### src/rtl/rpc_delay_tuner.sv
// rpc_delay_tuner: walks the code of a programmable delay line toward a requested value.
// Each code change is followed by a settle interval. The line enable is gated off before
// the code moves when the request disables it, and is restored only on completion.
//
// Build option:
//   RPC_DELAY_TUNER_RAMP_EN  defined   -> the code ramps one LSB per step
//                            undefined -> the code jumps straight to the target in one step
//
// Ports:
//   clk_i        clock; all state changes on its rising edge
//   rst_i        synchronous active-high reset
//   cfg_valid_i  request present
//   cfg_ready_o  request accepted when cfg_valid_i && cfg_ready_o
//   cfg_delay_i  target delay code
//   cfg_enable_i target delay line enable
//   delay_o      current code driven to the delay line
//   enable_o     delay line enable
//   busy_o       request in progress
//   done_o       single-cycle pulse when a request completes
module rpc_delay_tuner #(
    parameter int unsigned DelayWidth   = 5,
    parameter int unsigned SettleCycles = 4
) (
    input  logic                  clk_i,
    input  logic                  rst_i,
    input  logic                  cfg_valid_i,
    output logic                  cfg_ready_o,
    input  logic [DelayWidth-1:0] cfg_delay_i,
    input  logic                  cfg_enable_i,
    output logic [DelayWidth-1:0] delay_o,
    output logic                  enable_o,
    output logic                  busy_o,
    output logic                  done_o
);

    localparam int unsigned CntWidth = (SettleCycles > 1) ? $clog2(SettleCycles) : 1;

    localparam logic [1:0] StIdle   = 2'd0;
    localparam logic [1:0] StStep   = 2'd1;
    localparam logic [1:0] StSettle = 2'd2;

    logic [1:0]            state_q, state_d;
    logic [DelayWidth-1:0] delay_q, delay_d;
    logic [DelayWidth-1:0] target_q, target_d;
    logic                  en_q, en_d;
    logic                  enable_q, enable_d;
    logic                  done_q, done_d;
    logic [CntWidth-1:0]   cnt_q, cnt_d;

    always_comb begin
        state_d  = state_q;
        delay_d  = delay_q;
        target_d = target_q;
        en_d     = en_q;
        enable_d = enable_q;
        done_d   = 1'b0;
        cnt_d    = cnt_q;

        case (state_q)
            StIdle: begin
                if (cfg_valid_i) begin
                    target_d = cfg_delay_i;
                    en_d     = cfg_enable_i;
                    if (cfg_delay_i == delay_q) begin
                        done_d   = 1'b1;
                        enable_d = cfg_enable_i;
                    end else begin
                        state_d = StStep;
                        // Gate the line before the code starts to move.
                        if (!cfg_enable_i) begin
                            enable_d = 1'b0;
                        end
                    end
                end
            end
            StStep: begin
`ifdef RPC_DELAY_TUNER_RAMP_EN
                // target_q is in range, so a single LSB move can never wrap.
                if (target_q > delay_q) begin
                    delay_d = delay_q + 1'b1;
                end else begin
                    delay_d = delay_q - 1'b1;
                end
`else
                delay_d = target_q;
`endif
                cnt_d   = CntWidth'(SettleCycles - 1);
                state_d = StSettle;
            end
            StSettle: begin
                if (cnt_q != '0) begin
                    cnt_d = cnt_q - 1'b1;
                end else if (delay_q == target_q) begin
                    state_d  = StIdle;
                    done_d   = 1'b1;
                    enable_d = en_q;
                end else begin
                    state_d = StStep;
                end
            end
            default: begin
                state_d = StIdle;
            end
        endcase
    end

    always_ff @(posedge clk_i) begin
        if (rst_i) begin
            state_q  <= StIdle;
            delay_q  <= '0;
            target_q <= '0;
            en_q     <= 1'b0;
            enable_q <= 1'b0;
            done_q   <= 1'b0;
            cnt_q    <= '0;
        end else begin
            state_q  <= state_d;
            delay_q  <= delay_d;
            target_q <= target_d;
            en_q     <= en_d;
            enable_q <= enable_d;
            done_q   <= done_d;
            cnt_q    <= cnt_d;
        end
    end

    assign cfg_ready_o = (state_q == StIdle) && !rst_i;
    assign busy_o      = (state_q != StIdle);
    assign delay_o     = delay_q;
    assign enable_o    = enable_q;
    assign done_o      = done_q;

endmodule

### config.mk
export PLATFORM = asap7
export DESIGN_NAME = rpc_delay_tuner
export DESIGN_NICKNAME = d
export VERILOG_FILES = /design/src/rtl/rpc_delay_tuner.sv
export SDC_FILE = /design/constraint.sdc
export NUM_CORES = 1
export LEC_CHECK = 0
export BUFFER_PORTS_ARGS = -buffer_cell BUFx2_ASAP7_75t_R
export CAP_MARGIN = 20
export CORE_AREA = 1 1 6.5 6.7
export CORNER = TC
export DETAILED_ROUTE_END_ITERATION = 16
export DIE_AREA = 0 0 7.5 7.7
export PLACE_DENSITY = 0.77
export SLEW_MARGIN = 20
export SYNTH_ARGS = -nofsm -noshare
export SYNTH_HDL_FRONTEND = slang
export SYNTH_SLANG_ARGS = --single-unit
### constraint.sdc
# times in ps, capacitances in fF
create_clock -name clk_i -period 440 [get_ports clk_i]
set_clock_uncertainty 10 [all_clocks]
set_input_delay 0 -clock clk_i [delete_from_list [all_inputs] [get_ports clk_i]]
set_output_delay 0 -clock clk_i [all_outputs]
set_load 5 [all_outputs]
### asap7_excerpts/config.mk
# Excerpt of asap7/config.mk
# A value set with ?= is a default, which the design's own settings replace.
export DONT_USE_CELLS          = *x1p*_ASAP7* *xp*_ASAP7*
export DONT_USE_CELLS          += SDF* ICG*
export IO_PLACER_H             ?= M4
export IO_PLACER_V             ?= M5
export PLACE_DENSITY ?= 0.60
export MIN_ROUTING_LAYER       ?= M2
export MIN_CLK_ROUTING_LAYER   ?= M4
export MAX_ROUTING_LAYER       ?= M7
### asap7_excerpts/tech.lef
# Excerpt of asap7/lef/asap7_tech_1x_201209.lef
LAYER M2
  TYPE ROUTING ;
  DIRECTION HORIZONTAL ;
  WIDTH 0.018 ;
  PITCH 0.045 0.036 ;
END M2
LAYER M3
  TYPE ROUTING ;
  DIRECTION VERTICAL ;
  PITCH 0.036 ;
  WIDTH 0.018 ;
END M3
LAYER M4
  TYPE ROUTING ;
  DIRECTION HORIZONTAL ;
  PITCH 0.048 ;
  WIDTH 0.024 ;
END M4
LAYER M5
  TYPE ROUTING ;
  DIRECTION VERTICAL ;
  PITCH 0.048 ;
  WIDTH 0.024 ;
END M5
LAYER M6
  TYPE ROUTING ;
  DIRECTION HORIZONTAL ;
  PITCH 0.064 ;
  WIDTH 0.032 ;
END M6
LAYER M7
  TYPE ROUTING ;
  DIRECTION VERTICAL ;
  PITCH 0.064 ;
  WIDTH 0.032 ;
  TYPE ROUTING ;
  DIRECTION VERTICAL ;
END M7
# Excerpt of asap7/lef/asap7sc7p5t_28_R_1x_220121a.lef
SITE asap7sc7p5t
  CLASS CORE ;
  SIZE 0.054 BY 0.270 ;
END asap7sc7p5t
### asap7_excerpts/setRC.tcl
# Excerpt of asap7/setRC.tcl
# kohm/um and fF/um, for estimates until the routed wires are extracted.
set_layer_rc -layer M2 -resistance 4.62311E-02 -capacitance 1.84542E-01
set_layer_rc -layer M3 -resistance 3.63251E-02 -capacitance 1.53955E-01
set_layer_rc -layer M4 -resistance 2.03083E-02 -capacitance 1.89434E-01
set_layer_rc -layer M5 -resistance 1.93005E-02 -capacitance 1.71593E-01
set_layer_rc -layer M6 -resistance 1.18619E-02 -capacitance 1.76146E-01
set_layer_rc -layer M7 -resistance 1.25311E-02 -capacitance 1.47030E-01
set_wire_rc -signal -resistance 3.23151E-02 -capacitance 1.73323E-01
set_wire_rc -clock -resistance 5.13971E-02 -capacitance 1.44549E-01
### asap7_excerpts/cells.lib
/* An excerpt, not the whole library; the values are those that the flow read. Cells: for some kinds
   of gate, the type with the most instances after synthesis of the first run. Some cells of the
   worst setup path after synthesis of the first run are included. Delay tables are given for some
   arcs of that path, cut to the rows and columns near its slews and loads. Where several tables fit
   an arc's edges, the slowest sets its delay; tables that set no delay on this path are left out.
   Units and nominal conditions, the same in each file, are given once. Other cells, attributes and
   tables are omitted. */
/* asap7/lib/NLDM/asap7sc7p5t_AO_RVT_TT_nldm_211120.lib.gz */
library (asap7sc7p5t_AO_RVT_TT_nldm_211120) {
  delay_model : table_lookup;
  capacitive_load_unit (1,ff);
  leakage_power_unit : "1pW";
  time_unit : "1ps";
  voltage_unit : "1V";
  nom_temperature : 25;
  nom_voltage : 0.7;
  operating_conditions (PVT_0P7V_25C) {
    process : 1;
    temperature : 25;
    voltage : 0.7;
  }
  lu_table_template (delay_template_7x7_x1) {
    variable_1 : input_net_transition;
    variable_2 : total_output_net_capacitance;
  }
  cell (AOI211x1_ASAP7_75t_R) {
    area : 0.17496;
    pin (Y) {
      direction : output;
      function : "(!A1 * !B * !C) + (!A2 * !B * !C)";
      timing () {
        related_pin : "A2";
        timing_sense : negative_unate;
        timing_type : combinational;
        cell_rise (delay_template_7x7_x1) {
          index_1 ("10, 20");
          index_2 ("0.72, 1.44");
          values ( \
            "14.4455, 18.7541", \
            "16.4811, 20.8567" \
          );
        }
      }
    }
    pin (A1) {
      direction : input;
      capacitance : 0.821352;
    }
    pin (A2) {
      direction : input;
      capacitance : 0.905058;
    }
    pin (B) {
      direction : input;
      capacitance : 0.880672;
    }
    pin (C) {
      direction : input;
      capacitance : 0.96419;
    }
  }
}
/* asap7/lib/NLDM/asap7sc7p5t_INVBUF_RVT_TT_nldm_220122.lib.gz */
library (asap7sc7p5t_INVBUF_RVT_TT_nldm_211120) {
  cell (INVx1_ASAP7_75t_R) {
    area : 0.04374;
    leakage_power () {
      value : 51.1588;
    }
    pin (Y) {
      direction : output;
      function : "!A";
    }
    pin (A) {
      direction : input;
      capacitance : 0.619928;
    }
  }
}
/* asap7/lib/NLDM/asap7sc7p5t_OA_RVT_TT_nldm_211120.lib.gz */
library (asap7sc7p5t_OA_RVT_TT_nldm_211120) {
  lu_table_template (delay_template_7x7_x1) {
    variable_1 : input_net_transition;
    variable_2 : total_output_net_capacitance;
  }
  cell (OA211x2_ASAP7_75t_R) {
    area : 0.11664;
    leakage_power () {
      value : 158.446;
    }
    pin (Y) {
      direction : output;
      function : "(A1 * B * C) + (A2 * B * C)";
      timing () {
        related_pin : "C";
        timing_sense : positive_unate;
        timing_type : combinational;
        when : "(A1 * A2 * B)";
        cell_fall (delay_template_7x7_x1) {
          index_1 ("5, 10, 20");
          index_2 ("1.44, 2.88, 5.76");
          values ( \
            "37.0058, 41.0607, 47.5157", \
            "38.6479, 42.7264, 49.1665", \
            "42.104, 46.1781, 52.5883" \
          );
        }
      }
    }
    pin (A1) {
      direction : input;
      capacitance : 0.488092;
    }
    pin (A2) {
      direction : input;
      capacitance : 0.516908;
    }
    pin (B) {
      direction : input;
      capacitance : 0.393812;
    }
    pin (C) {
      direction : input;
      capacitance : 0.404454;
    }
  }
}
/* asap7/lib/NLDM/asap7sc7p5t_SEQ_RVT_TT_nldm_220123.lib */
library (asap7sc7p5t_SEQ_RVT_TT_nldm_220123) {
  lu_table_template (delay_template_7x7) {
    variable_1 : input_net_transition;
    variable_2 : total_output_net_capacitance;
  }
  cell (DFFHQNx1_ASAP7_75t_R) {
    area : 0.2916;
    leakage_power () {
      value : 229.737;
    }
    pin (QN) {
      direction : output;
      function : "IQN";
      timing () {
        related_pin : "CLK";
        timing_sense : non_unate;
        timing_type : rising_edge;
        cell_fall (delay_template_7x7) {
          index_1 ("5, 10, 20");
          index_2 ("1.44, 2.88, 5.76, 11.52");
          values ( \
            "50.6291, 58.9449, 71.3712, 92.0028", \
            "52.3665, 60.6831, 73.1098, 93.7363", \
            "55.6394, 63.9543, 76.3841, 97.0178" \
          );
        }
      }
    }
    pin (CLK) {
      direction : input;
      capacitance : 0.474736;
    }
    pin (D) {
      direction : input;
      capacitance : 0.558822;
    }
    ff (IQN,IQNN) {
      clocked_on : "CLK";
      next_state : "!D";
    }
  }
}
/* asap7/lib/NLDM/asap7sc7p5t_SIMPLE_RVT_TT_nldm_211120.lib.gz */
library (asap7sc7p5t_SIMPLE_RVT_TT_nldm_211120) {
  lu_table_template (delay_template_7x7_x1) {
    variable_1 : input_net_transition;
    variable_2 : total_output_net_capacitance;
  }
  cell (NAND2x1_ASAP7_75t_R) {
    area : 0.08748;
    leakage_power () {
      value : 91.2355;
    }
    pin (Y) {
      direction : output;
      function : "(!A) + (!B)";
    }
    pin (A) {
      direction : input;
      capacitance : 0.990183;
    }
    pin (B) {
      direction : input;
      capacitance : 0.990331;
    }
  }
  cell (OR3x1_ASAP7_75t_R) {
    area : 0.08748;
    pin (Y) {
      direction : output;
      function : "(A) + (B) + (C)";
      timing () {
        related_pin : "C";
        timing_sense : positive_unate;
        timing_type : combinational;
        cell_fall (delay_template_7x7_x1) {
          index_1 ("10, 20, 40");
          index_2 ("0.72, 1.44, 2.88");
          values ( \
            "29.074, 32.6708, 38.621", \
            "31.1625, 34.7543, 40.6799", \
            "34.8504, 38.4776, 44.4442" \
          );
        }
      }
    }
    pin (A) {
      direction : input;
      capacitance : 0.591509;
    }
    pin (B) {
      direction : input;
      capacitance : 0.553062;
    }
    pin (C) {
      direction : input;
      capacitance : 0.553348;
    }
  }
  cell (OR5x1_ASAP7_75t_R) {
    area : 0.11664;
    pin (Y) {
      direction : output;
      function : "(A) + (B) + (C) + (D) + (E)";
      timing () {
        related_pin : "E";
        timing_sense : positive_unate;
        timing_type : combinational;
        cell_fall (delay_template_7x7_x1) {
          index_1 ("10, 20");
          index_2 ("0.72, 1.44, 2.88");
          values ( \
            "46.5301, 51.051, 58.3369", \
            "48.4148, 52.9409, 60.2208" \
          );
        }
      }
    }
    pin (A) {
      direction : input;
      capacitance : 0.516661;
    }
    pin (B) {
      direction : input;
      capacitance : 0.469667;
    }
    pin (C) {
      direction : input;
      capacitance : 0.468006;
    }
    pin (D) {
      direction : input;
      capacitance : 0.468636;
    }
    pin (E) {
      direction : input;
      capacitance : 0.505944;
    }
  }
  cell (XNOR2x1_ASAP7_75t_R) {
    area : 0.17496;
    leakage_power () {
      value : 232.348;
    }
    pin (Y) {
      direction : output;
      function : "(A * B) + (!A * !B)";
      timing () {
        related_pin : "B";
        timing_sense : positive_unate;
        timing_type : combinational;
        when : "A";
        cell_fall (delay_template_7x7_x1) {
          index_1 ("40, 80");
          index_2 ("0.72, 1.44");
          values ( \
            "28.4958, 30.9651", \
            "36.5114, 39.0664" \
          );
        }
      }
    }
    pin (A) {
      direction : input;
      capacitance : 1.51956;
    }
    pin (B) {
      direction : input;
      capacitance : 1.51635;
    }
  }
}
-- Word-level counts from Yosys, hierarchy flattened
Cells that the tools add are included.
- add/subtract/negate cells: 1
- eq/ne operators: 10
- muxes and demuxes: 18
- reductions and logical operators: 11
- operator list (cell ; count):
    5-bit == test ; 2
    1-bit 2-to-1 mux ; 10
    2-bit != test (second input constant) ; 5
    2-bit 2-to-1 mux ; 4
    2-bit nonzero test ; 4
    2-bit one-hot mux with 3 select lines ; 1
    5-bit AND reduction ; 1
    1-bit one-hot mux with 2 select lines ; 2
    2-bit one-hot mux with 2 select lines ; 1
    2-bit AND reduction ; 2
    3-bit != test (second input constant) ; 1
    3-bit AND reduction ; 1
    2-bit by 1-bit == test with 1-bit output (second input constant) ; 1
    2-bit == test (second input constant) ; 1
    2-bit logical NOT ; 1
    2-bit by 1-bit subtractor with 2-bit output (second input constant) ; 1
    1-bit logical AND ; 1
    1-bit logical NOT ; 1
- bits in registers: 17
- bits of input ports: 9
- output and inout bits: 9
- logic and storage cells: 47

-- Longest topological paths before layout
Gate-level depths: netlist of the first run.
- word-level depth: 4
- depth in mapped cells: 7
- gate-level depth less buffers: 5

-- Worst setup path after synthesis of the first run
No wires, ideal clock.
- path type: register to register
- start: register delay_q[4], in the netlist delay_o[4]
- end: register enable_q, in the netlist enable_o
- setup time: 21.6 ps
- data arrival time: 223.7 ps
- data required time: 408.4 ps
- setup slack: 184.7 ps
- stages on the path, launching flop included: 6
- buffers on the path: 0
- period minus slack after synthesis: 255.3 ps
- cell sequence: DFFHQNx1 XNOR2x1 OR5x1 OR3x1 OA211x2 AOI211x1
- longest elaborated chain between the ends: 4
- elaborated cells on any way between the ends: 8
- those cells by class: eq/ne (4); mux (3); reduce/logical (1)
- RTL lines (item ; line ; source):
    from (decl) ; 43 ; logic [DelayWidth-1:0] delay_q, delay_d;
    from (signal assigned) ; 118 ; delay_q <= delay_d;
    5-bit == test ; 64 ; if (cfg_delay_i == delay_q) begin
    1-bit 2-to-1 mux ; 64 ;
    1-bit 2-to-1 mux ; 61 ; if (cfg_valid_i) begin
    1-bit one-hot mux with 2 select lines ; 59 ; case (state_q)
    to (signal assigned) ; 121 ; enable_q <= enable_d;
    to (decl) ; 46 ; logic enable_q, enable_d;
Several ways; a longest one is shown, not always the timed one. The select of a mux whose other input is x is not followed.
A chain may end at the register's enable or synchronous reset.

-- Worst setup path after layout of the first run
- start: register delay_q[0], in the netlist delay_o[0]
- end: register enable_q, in the netlist enable_o
Same word-level chain as after synthesis.

-- The excerpt's cells in the synthesized netlist of the first run
- cells by type (cell ; count ; area (µm²)):
    DFFHQNx1 ; 17 ; 4.957
    OA211x2 ; 15 ; 1.750
    NAND2x1 ; 14 ; 1.225
    INVx1 ; 14 ; 0.612
    XNOR2x1 ; 5 ; 0.875
    OR3x1 ; 3 ; 0.262
    AOI211x1 ; 1 ; 0.175
    OR5x1 ; 1 ; 0.117
    types not in the excerpt (16) ; 38 ; 4.287
    total ; 108 ; 14.259

-- Slew, load and delay along the worst setup path after synthesis of the first run
No wires, ideal clock.
- path type: register to register
- clock arrival at the launching flip-flop: 0.0 ps
- arc by arc (cell ; timing arc ; transitions ; input transition (ps) ; fanout ; load (fF) ; arc delay (ps)):
    DFFHQNx1 ; CLK -> QN ; rise -> fall ; 0.0 ; 4 ; 3.94 ; 61.8
    XNOR2x1 ; B -> Y ; fall -> fall ; 41.6 ; 1 ; 0.51 ; 28.1
    OR5x1 ; E -> Y ; fall -> fall ; 14.6 ; 2 ; 1.55 ; 52.5
    OR3x1 ; C -> Y ; fall -> fall ; 22.4 ; 1 ; 0.40 ; 30.0
    OA211x2 ; C -> Y ; fall -> fall ; 9.8 ; 1 ; 0.91 ; 37.1
    AOI211x1 ; A2 -> Y ; fall -> rise ; 13.8 ; 1 ; 0.56 ; 14.2
- data arrival time: 223.7 ps
- data required time: 408.4 ps
- setup slack: 184.7 ps

==> impl_metrics.tcl, run 1 <==
set metrics [dict create \
    place_area_um2 16.15 \
    io_pins 18 \
    leakage_nw 13.90 \
    numCtsBuffers 3 \
    syn-instance-count 108 \
    cts_root_buf "BUFx2" \
    worst-r2r-setup-slack_ps 175 \
    dp_hpwl_um 175.3 \
    drc 0 \
    holdWs_ps 8.980 \
    ys_ff_latch 17 \
    drtPass1Iterations 2 \
    cts_tree "done" \
    status "finished clean" \
    rows 20 \
    critPathKind "flop to flop" \
    h-tree-depth 1 \
    drive_gt1_share_pct 49.64 \
    ir_drop_mv 3.760 \
    clock_sinks 17 \
    n_antenna_cell 0 \
    min_delay_worst_endpoint "enable_o" \
    fp.coreArea_um2 29.45 \
    fin_nets 149 \
    stdcell_area_um2 17.61 \
    slew_headroom_pct 76.23 \
    portBuffers 17 \
    yosys_warnings 1 \
    min_path_cells 5 \
    drv_slew 0 \
    timing.rr.start "delay_o[0]" \
    tightest_slew_ps 76.05 \
    antenna_left 0 \
    drt-initial-drc-count 40 \
    cp_slowest_cell "DFFHQNx1" \
    period_minus_slack_ps 265.1 \
    crit_family "simple AND/OR/NAND/NOR gates" \
    fmax_mhz 3772 \
    start_kind "flop" \
    m4_length_um 14 \
    path_clk_slew_ps 30 \
    gr-total-overflow 0 \
    synth.avg_cell_area_um2 0.1320 \
    wl_m2_um 99 \
    power_density_nw_per_um2 7489 \
    drt_wl_total_um 246 \
    gp_congestion 0.4616 \
    m3_length_um 119 \
    r2r-end "enable_o" \
    setup_viol 0 \
    cts_resized 0 \
    cap_viol_max_count 0 \
    initial_utilization_pct 48.41 \
    grt_max_degree 15 \
    tns_ps 0 \
    grt_pass1_wl_um 442 \
    crit_path_end_kind "flop" \
    grt_setup_unrepaired "false" \
    viasPerCell 5.598 \
    avgRoutedWirePerCell_um 1.374 \
    crit_buf_inv 0 \
    power_mw 0.1319 \
    cp.arrival_ps 287 \
    min_path_type "input pin to flop" \
    cp_cell_sequence "XNOR2x1, OR5x1, OR3x1, OA211x2, AOI211x1" \
    synthDistinctLibCells 24 \
    hold_viol_final 0 \
    layout_worst_path_cycle_share_pct 60.25 \
    cp_max_fo 4 \
    hold_start "rst_i" \
    die_x_um 7.500 \
    cts.hold.buffers_added 16 \
    cts_max_path_buffers 2 \
    yosysSeqAreaShare_pct 34.76 \
    track_usage_pct 5.914 \
    die_h_um 7.700 \
    reg2reg_depth 5 \
    dieArea_um2 57.75 \
    synth_area_um2 14.26 \
    cp_slowest_stage_delay_ps 74 \
    postCtsSetupBuffers 0 \
    first_global_vias 1030 \
    required_ps 462 \
    vias 1002 \
    syn_to_final_growth_pct 23.52 \
    synth_nets 117 \
    clk_latency_ps 46 \
]
==> cells in the final DEF (no fill, tap or decap) <==
cell type	count
OA211x2	15
XOR2x2	5
OR3x1	3
AND3x1	2
BUFx2	37
AO221x1	1
AND4x1	1
AOI211x1	1
AO21x1	4
NAND2x1	14
OR5x1	1
AND2x2	5
AOI21x1	2
OAI21x1	1
XNOR2x1	5
DFFHQNx1	17
AND5x1	1
OR2x2	1
XNOR2x2	5
NAND2x2	1
NOR2x1	3
INVx1	14
==> layout make-up <==
cell class / count / area [um2]
Multi-Input combinational cell: 71 / 8.179
Inverter: 14 / 0.6124
Tap cell: 40 / 1.166
Sequential cell: 17 / 4.957
Clock buffer: 4 / 0.2916
Fill cell: 170 / 11.84
Timing Repair Buffer: 33 / 2.406
==> cells in the mapped netlist (all sizes together) <==
library cell  number  share of area [%]
AO221              1                1.0
AND3               2                1.2
AND2               5                3.1
AO21               4                2.5
NOR2               3                1.8
AND5               1               0.82
OA211             15                 12
XOR2               5                5.6
DFFHQN            17                 35
BUF                6                3.6
NAND2             15                9.6
XNOR2             10                 12
AND4               1               0.72
INV               14                4.3
OR5                1               0.82
OR3                3                1.8
AOI211             1                1.2
OAI21              1               0.82
OR2                1               0.61
AOI21              2                1.6
==> through the flow <==
step	utilization [%]	cells	setup WS, ps
floorplan	-	108	184.7
global placement	54.85	159	180.5
detailed placement	54.85	159	178.3
CTS	59.80	179	176.1
global route	59.80	179	167.1
finish	59.80	179	174.9
==> layer usage <==
layer / up-vias / track usage (%) / part of all wire, %
M2: 537 / 12.02 / 40
M3: 40 / 11.83 / 48
M4: 13 / 1.767 / 5.7
M6: 0 / 0 / 0
M1: 412 / - / -
M7: - / 0 / 0
M5: 0 / 3.333 / 4.9
==> how the worst max path moves through the flow <==
stage                     cells past startpoint       end  startpoint  slack (ps)
after CTS                                     5  enable_o  delay_o[1]         176
after detailed placement                      5  enable_o  state_q[1]         178
after floorplan                               5  enable_o  delay_o[4]         185
final                                         5  enable_o  delay_o[0]         175
after global routing                          5  enable_o  state_q[1]         167
after global placement                        5  enable_o  delay_o[1]         180
==> where the power goes <==
group	internal (mW)	switching, mW	leakage, nW	total (mW)
clock	0.00929	0.0148	0.273	0.0241
combinational	0.0252	0.0219	9.80	0.0471
sequential	0.0534	0.00728	3.82	0.0607
total	0.0879	0.0440	13.9	0.132
==> flip-flops by register name (all words and copies together) (netlist names) <==
signal / flops
state_q: 2
target_q: 5
done_o: 1
cnt_q: 2
en_q: 1
enable_o: 1
delay_o: 5
==> cell families (layout without fill, tap and decap cells) <==
kind of cell | Yosys count | count (layout) | share of synthesized area [%]
compound gates | 24 | 24 | 19.43
simple gates | 32 | 32 | 20.55
xor+xnor | 15 | 15 | 17.38
buf+inv | 20 | 51 | 7.873
flops | 17 | 17 | 34.76
==> worst reg2reg max path, stage delays in order (launching register included) <==
cell,delay (ps)
DFFHQNx1,74
XNOR2x1,32
OR5x1,52
OR3x1,32
OA211x2,38
AOI211x1,15
(Power assumes the default switching activity.)
==> inputs of run 2 (changes only) <==
--- a/config.mk
+++ b/config.mk
@@ -11,7 +11,7 @@
 export CORNER = TC
 export DETAILED_ROUTE_END_ITERATION = 16
 export DIE_AREA = 0 0 7.5 7.7
-export PLACE_DENSITY = 0.77
+export PLACE_DENSITY = 0.8
 export SLEW_MARGIN = 20
 export SYNTH_ARGS = -nofsm -noshare
 export SYNTH_HDL_FRONTEND = slang
==> constraint.sdc (replaced) <==
# times in ps, capacitances in fF
create_clock -name clk_i -period 220 [get_ports clk_i]
set_clock_uncertainty 10 [all_clocks]
set_input_delay 0 -clock clk_i [delete_from_list [all_inputs] [get_ports clk_i]]
set_output_delay 0 -clock clk_i [all_outputs]
set_load 5 [all_outputs]
==> run 2 against run 1 <==
The run now ends with setup timing unresolved. Flip-flop and latch count unchanged. Largest power group is now combinational cells. Die area unchanged. Sequential share of layout area down 3.0 points. Highest routed layer unchanged. Count of clock-buffer cells in the layout unchanged.
==> impl_metrics.tcl, run 2 (synthesis results as in run 1) <==
set metrics [dict create \
    drv_slew 0 \
    h-tree-depth 1 \
    dieArea_um2 57.75 \
    m3_length_um 132 \
    wl_m2_um 104 \
    viasPerCell 5.450 \
    grtUsagem2_pct 12.54 \
    crit_path_end_kind "flop" \
    stdcell_area_um2 19.76 \
    n_antenna_cell 0 \
    fin_nets 170 \
    fillers 149 \
    gp_congestion 0.4800 \
    mostFrequentLayoutCells "BUFx2 (35), BUFx3 (22), DFFHQNx1 (16)" \
    power_density_nw_per_um2 15170 \
    power_mw 0.2996 \
    grt_pass1_wl_um 447 \
    path_clk_slew_ps 33 \
    period_minus_slack_ps 250.5 \
    critPathKind "flop to flop" \
    status "finished, violations left" \
    ir_drop_mv 7.446 \
    holdWs_ps 9.184 \
    cts_tree "done" \
    start_kind "flop" \
    dp.cells 178 \
    first_global_vias 1082 \
    grt_max_degree 15 \
    tightest_slew_ps 73.71 \
    grt_use_m3_pct 12.49 \
    pre_cts_ws_ps -35.32 \
    grt-busiest-layer "M2" \
    cp.arrival_ps 273 \
    cp_cell_sequence "BUFx3, XNOR2x2, AND3x1, AO21x1, BUFx3, OAI21x1, AND3x1" \
    required_ps 243 \
    cap_viol_max_count 0 \
    final_util_pct 67.08 \
    min_path_type "input pin to flop" \
    die_h_um 7.700 \
    timing.rr.start "delay_o[0]" \
    cp_slowest_cell "DFFHQNx1" \
    hold_start "rst_i" \
    m4_length_um 19 \
    reg2reg_depth 7 \
    drive_gt1_share_pct 58.13 \
    setup_viol 3 \
    cp_slowest_stage_delay_ps 66 \
    antenna_left 0 \
    stdcell_count 200 \
    die_x_um 7.500 \
    layout_worst_path_cycle_share_pct 113.9 \
    io_pins 18 \
    hold_viol_final 0 \
    portBuffers 17 \
    violations "setup timing" \
    tns_ps -65.26 \
    cts_max_path_buffers 2 \
    worst-r2r-setup-slack_ps -31 \
    fin_ws_ps -30.50 \
    m4_usage_pct 2.191 \
    min_path_cells 5 \
    grt_setup_unrepaired "true" \
    cp_max_fo 3 \
    crit_family "flip-flops" \
    fmax_mhz 3992 \
    r2r-end "state_q[0]" \
    crit_buf_inv 2 \
    final_common_cell "BUFx2" \
    register_area_um2 4.972 \
    slew_headroom_pct 76.97 \
    min_delay_worst_endpoint "enable_o" \
    clk_latency_ps 46 \
    clock_sinks 17 \
    numCtsBuffers 3 \
    drc 0 \
    avgRoutedWirePerCell_um 1.310 \
    dp_hpwl_um 196.4 \
    gr-total-overflow 0 \
    place_area_um2 17.93 \
    initial_utilization_pct 48.41 \
    drt-initial-drc-count 20 \
    fp.coreArea_um2 29.45 \
    leakage_nw 17.74 \
    syn_to_final_growth_pct 38.55 \
    track_usage_pct 5.934 \
    cts_root_buf "BUFx2" \
    vias 1090 \
    rows 20 \
    drtPass1Iterations 2 \
    drt_wl_total_um 262 \
    multi_input_area_um2 8.325 \
]
[run 2: cell types whose count changed in the layout (fill, tap and decap cells not counted), sizes merged]
cell	change
BUF	+21
[run 2: worst max-delay path by stage]
stage                    start         end  slack, ps  depth (start not counted)
finish              delay_o[0]  state_q[0]        -31                          7
global route        delay_o[2]  state_q[0]        -36                          7
CTS                 delay_o[2]  state_q[0]        -30                          7
detailed placement  delay_o[0]    enable_o        -35                          5
global placement    delay_o[0]    enable_o        -32                          5
floorplan           delay_o[2]    enable_o        -32                          5
[run 2: layout make-up]
class | instances | share of cell area (%)
Sequential cell | 17 | 25.17
Clock buffer | 4 | 2.140
Multi-Input combinational cell | 71 | 42.14
Inverter | 14 | 3.100
Tap cell | 40 | 5.904
Timing Repair Buffer | 54 | 21.55
[run 2: per-layer routing]
metal  up-vias  part of all wire [%]
M7           -                     0
M6           0                     0
M5           0                   1.9
M4           9                   7.3
M3          41                    50
M2         585                    40
M1         455                     -
[run 2: power by group]
| group | switching (mW) | internal (mW) |
|---|---|---|
| Combinational | 0.0538 | 0.0657 |
| Clock | 0.0305 | 0.0331 |
| Sequential | 0.00958 | 0.107 |
| Total | 0.0939 | 0.206 |
[run 2: worst min-delay path, delay by kind of cell]
| family | cells | cell delay (ps) |
|---|---|---|
| compound gates | 1 | 11 |
| buf+inv | 4 | 72 |
[run 2: timing repair]
| action | in CTS | in global routing |
|---|---|---|
| endpoints found under the setup margin | 3 | 10 |
| endpoints found under the hold margin | 10 | 0 |
| pin swaps | 7 | 3 |
| hold buffers | 15 | 0 |
| resized for setup | 0 | 2 |
| setup buffers | 2 | 1 |
==> inputs of run 3 (changes only) <==
--- a/config.mk
+++ b/config.mk
@@ -5,13 +5,16 @@
 export SDC_FILE = /design/constraint.sdc
 export NUM_CORES = 1
 export LEC_CHECK = 0
+export ABC_CLOCK_PERIOD_IN_PS = 220
 export BUFFER_PORTS_ARGS = -buffer_cell BUFx2_ASAP7_75t_R
 export CAP_MARGIN = 20
-export CORE_AREA = 1 1 6.5 6.7
+export CELL_PAD_IN_SITES_DETAIL_PLACEMENT = 2
+export CELL_PAD_IN_SITES_GLOBAL_PLACEMENT = 2
+export CORE_AREA = 1 1 7.7 7.9
 export CORNER = TC
 export DETAILED_ROUTE_END_ITERATION = 16
-export DIE_AREA = 0 0 7.5 7.7
-export PLACE_DENSITY = 0.8
+export DIE_AREA = 0 0 8.7 8.9
+export PLACE_DENSITY = 0.81
 export SLEW_MARGIN = 20
 export SYNTH_ARGS = -nofsm -noshare
 export SYNTH_HDL_FRONTEND = slang
==> run 3 against run 2 <==
Flip-flop and latch count did not move. Wire length rose by 27%. The flow still finishes with violations (setup timing). Clock power fell by 24%. Combinational power barely moved. Global-route usage fell by 0.23 points. Critical endpoint is now enable_o. Hold slack got worse by 4.7 ps. Via count rose by 0.83%. Largest cell class unchanged. Cell count rose by 5.0%. Highest routed layer unchanged. Non-clock buffer count did not move. Critical path type unchanged. Fmax fell by 0.91%. Sequential share of layout area fell by 0.35 points.
==> impl_metrics.tcl, run 3 (synthesis results as in run 1) <==
set metrics [dict create \
    status "finished, violations left" \
    violations "setup timing" \
    cp.arrival_ps 274 \
    fin_nets 170 \
    portBuffers 17 \
    viasPerCell 5.233 \
    dieArea_um2 77.43 \
    m4_length_um 13 \
    drc 0 \
    critPathCapture "enable_o" \
    track_usage_pct 5.700 \
    syn_to_final_growth_pct 40.49 \
    rows 25 \
    drt-initial-drc-count 12 \
    grt_pass1_wl_um 562 \
    drive_gt1_share_pct 58.13 \
    grt_max_degree 15 \
    start_kind "flop" \
    critPathLaunch "delay_o[1]" \
    final_common_cell "BUFx2" \
    cts_root_buf "BUFx2" \
    setup_viol 3 \
    grt_setup_unrepaired "true" \
    gr-total-overflow 0 \
    leakage_nw 17.71 \
    drtPass1Iterations 2 \
    reg2reg_depth 6 \
    hold_viol_final 0 \
    gp_congestion 0.5012 \
    fp.coreArea_um2 44.83 \
    numCtsBuffers 3 \
    final_util_pct 44.68 \
    die_x_um 8.700 \
    initial_utilization_pct 31.80 \
    tightest_slew_ps 82.43 \
    ir_drop_mv 2.166 \
    h-tree-depth 1 \
    layout_worst_path_cycle_share_pct 114.9 \
    pre_cts_ws_ps -39.55 \
    r2r-end "enable_o" \
    critPathKind "flop to flop" \
    drt_wl_total_um 332 \
    m3_length_um 182 \
    path_clk_slew_ps 32 \
    clock_sinks 17 \
    min_path_type "input pin to flop" \
    slew_headroom_pct 74.24 \
    timing.rr.start "delay_o[1]" \
    wl_m2_um 128 \
    worst-r2r-setup-slack_ps -33 \
    maxUsedRoutingLayer "M5" \
    period_minus_slack_ps 252.8 \
    io_pins 18 \
    die_h_um 8.900 \
    cp_max_fo 3 \
    avgRoutedWirePerCell_um 1.581 \
    crit_path_end_kind "flop" \
    tns_ps -67.57 \
    vias 1099 \
    antenna_left 0 \
    first_global_vias 1216 \
    mostFrequentLayoutCells "BUFx2 (36), BUFx3 (22), DFFHQNx1 (16)" \
    cap_viol_max_count 0 \
    clk_latency_ps 45 \
    power_density_nw_per_um2 14320 \
    drv_slew 0 \
    dp_hpwl_um 244.8 \
    required_ps 241 \
    fmax_mhz 3956 \
    cts_max_path_buffers 2 \
    fin_ws_ps -32.80 \
    cts_tree "done" \
    n_antenna_cell 0 \
]
run 3: cell types whose count changed in the layout (fill, tap and decap cells not counted):
cell    delta
OR2x4      -1
BUFx2      +1
OR2x6      +1
AND2x4     +1
AND2x2     -1
BUFx10     -1
run 3: layout make-up:
type	instances	area, um2
clock buffers	4	0.2916
fillers	289	24.80
inverters	14	0.6124
multi-input cells	71	8.442
flip-flops and latches	17	4.972
well taps	50	1.458
repair buffers	54	4.257
run 3: worst max-delay path, stage by stage (launching register included):
cell,delay (ps)
DFFHQNx1,65
BUFx3,26
XNOR2x2,35
AND3x1,20
AO21x1,27
OA211x2,41
AOI211x1,15
run 3: worst min path at each step:
stage                     slack [ps]    startpoint    endpoint  depth (start not counted)
after floorplan                    9  cfg_enable_i        en_q                          1
after global placement            15         rst_i  state_q[1]                          2
after detailed placement          15         rst_i  state_q[1]                          2
after CTS                         12   cfg_valid_i  state_q[0]                          5
after global routing               6   cfg_valid_i  state_q[0]                          5
final                              5   cfg_valid_i  state_q[0]                          5
run 3: what timing repair did:
item / 4_1_cts / 5_1_grt
hold buffers: 16 / 0
resized for setup: 2 / 3
setup endpoints to repair: 10 / 16
endpoints found under the hold margin: 10 / 0
pin swaps: 6 / 2
setup buffers: 3 / 0
run 3: stage by stage:
step                hold slack (ps)  std cells  total power, mW  cell area [um2]
floorplan                     9.401        108           0.2067            14.59
global placement              14.52        188           0.2314            18.23
detailed placement            14.84        188           0.2346            18.23
CTS                           11.56        211           0.2873            19.99
global route                  6.120        210           0.2958            20.03
finish                        4.530        210           0.2869            20.03
run 3: routing by layer:
layer	vias up	global-route usage, %
M3	24	13.62
M4	10	1.691
M2	610	10.35
M1	455	-
M7	-	0
M5	0	1.531
M6	0	0
run 3: report_power, final:
group	leakage, nW	switching, mW	internal [mW]
sequential	3.87	0.00990	0.107
combinational	13.6	0.0556	0.0662
clock	0.273	0.0298	0.0186
total	17.7	0.0952	0.192
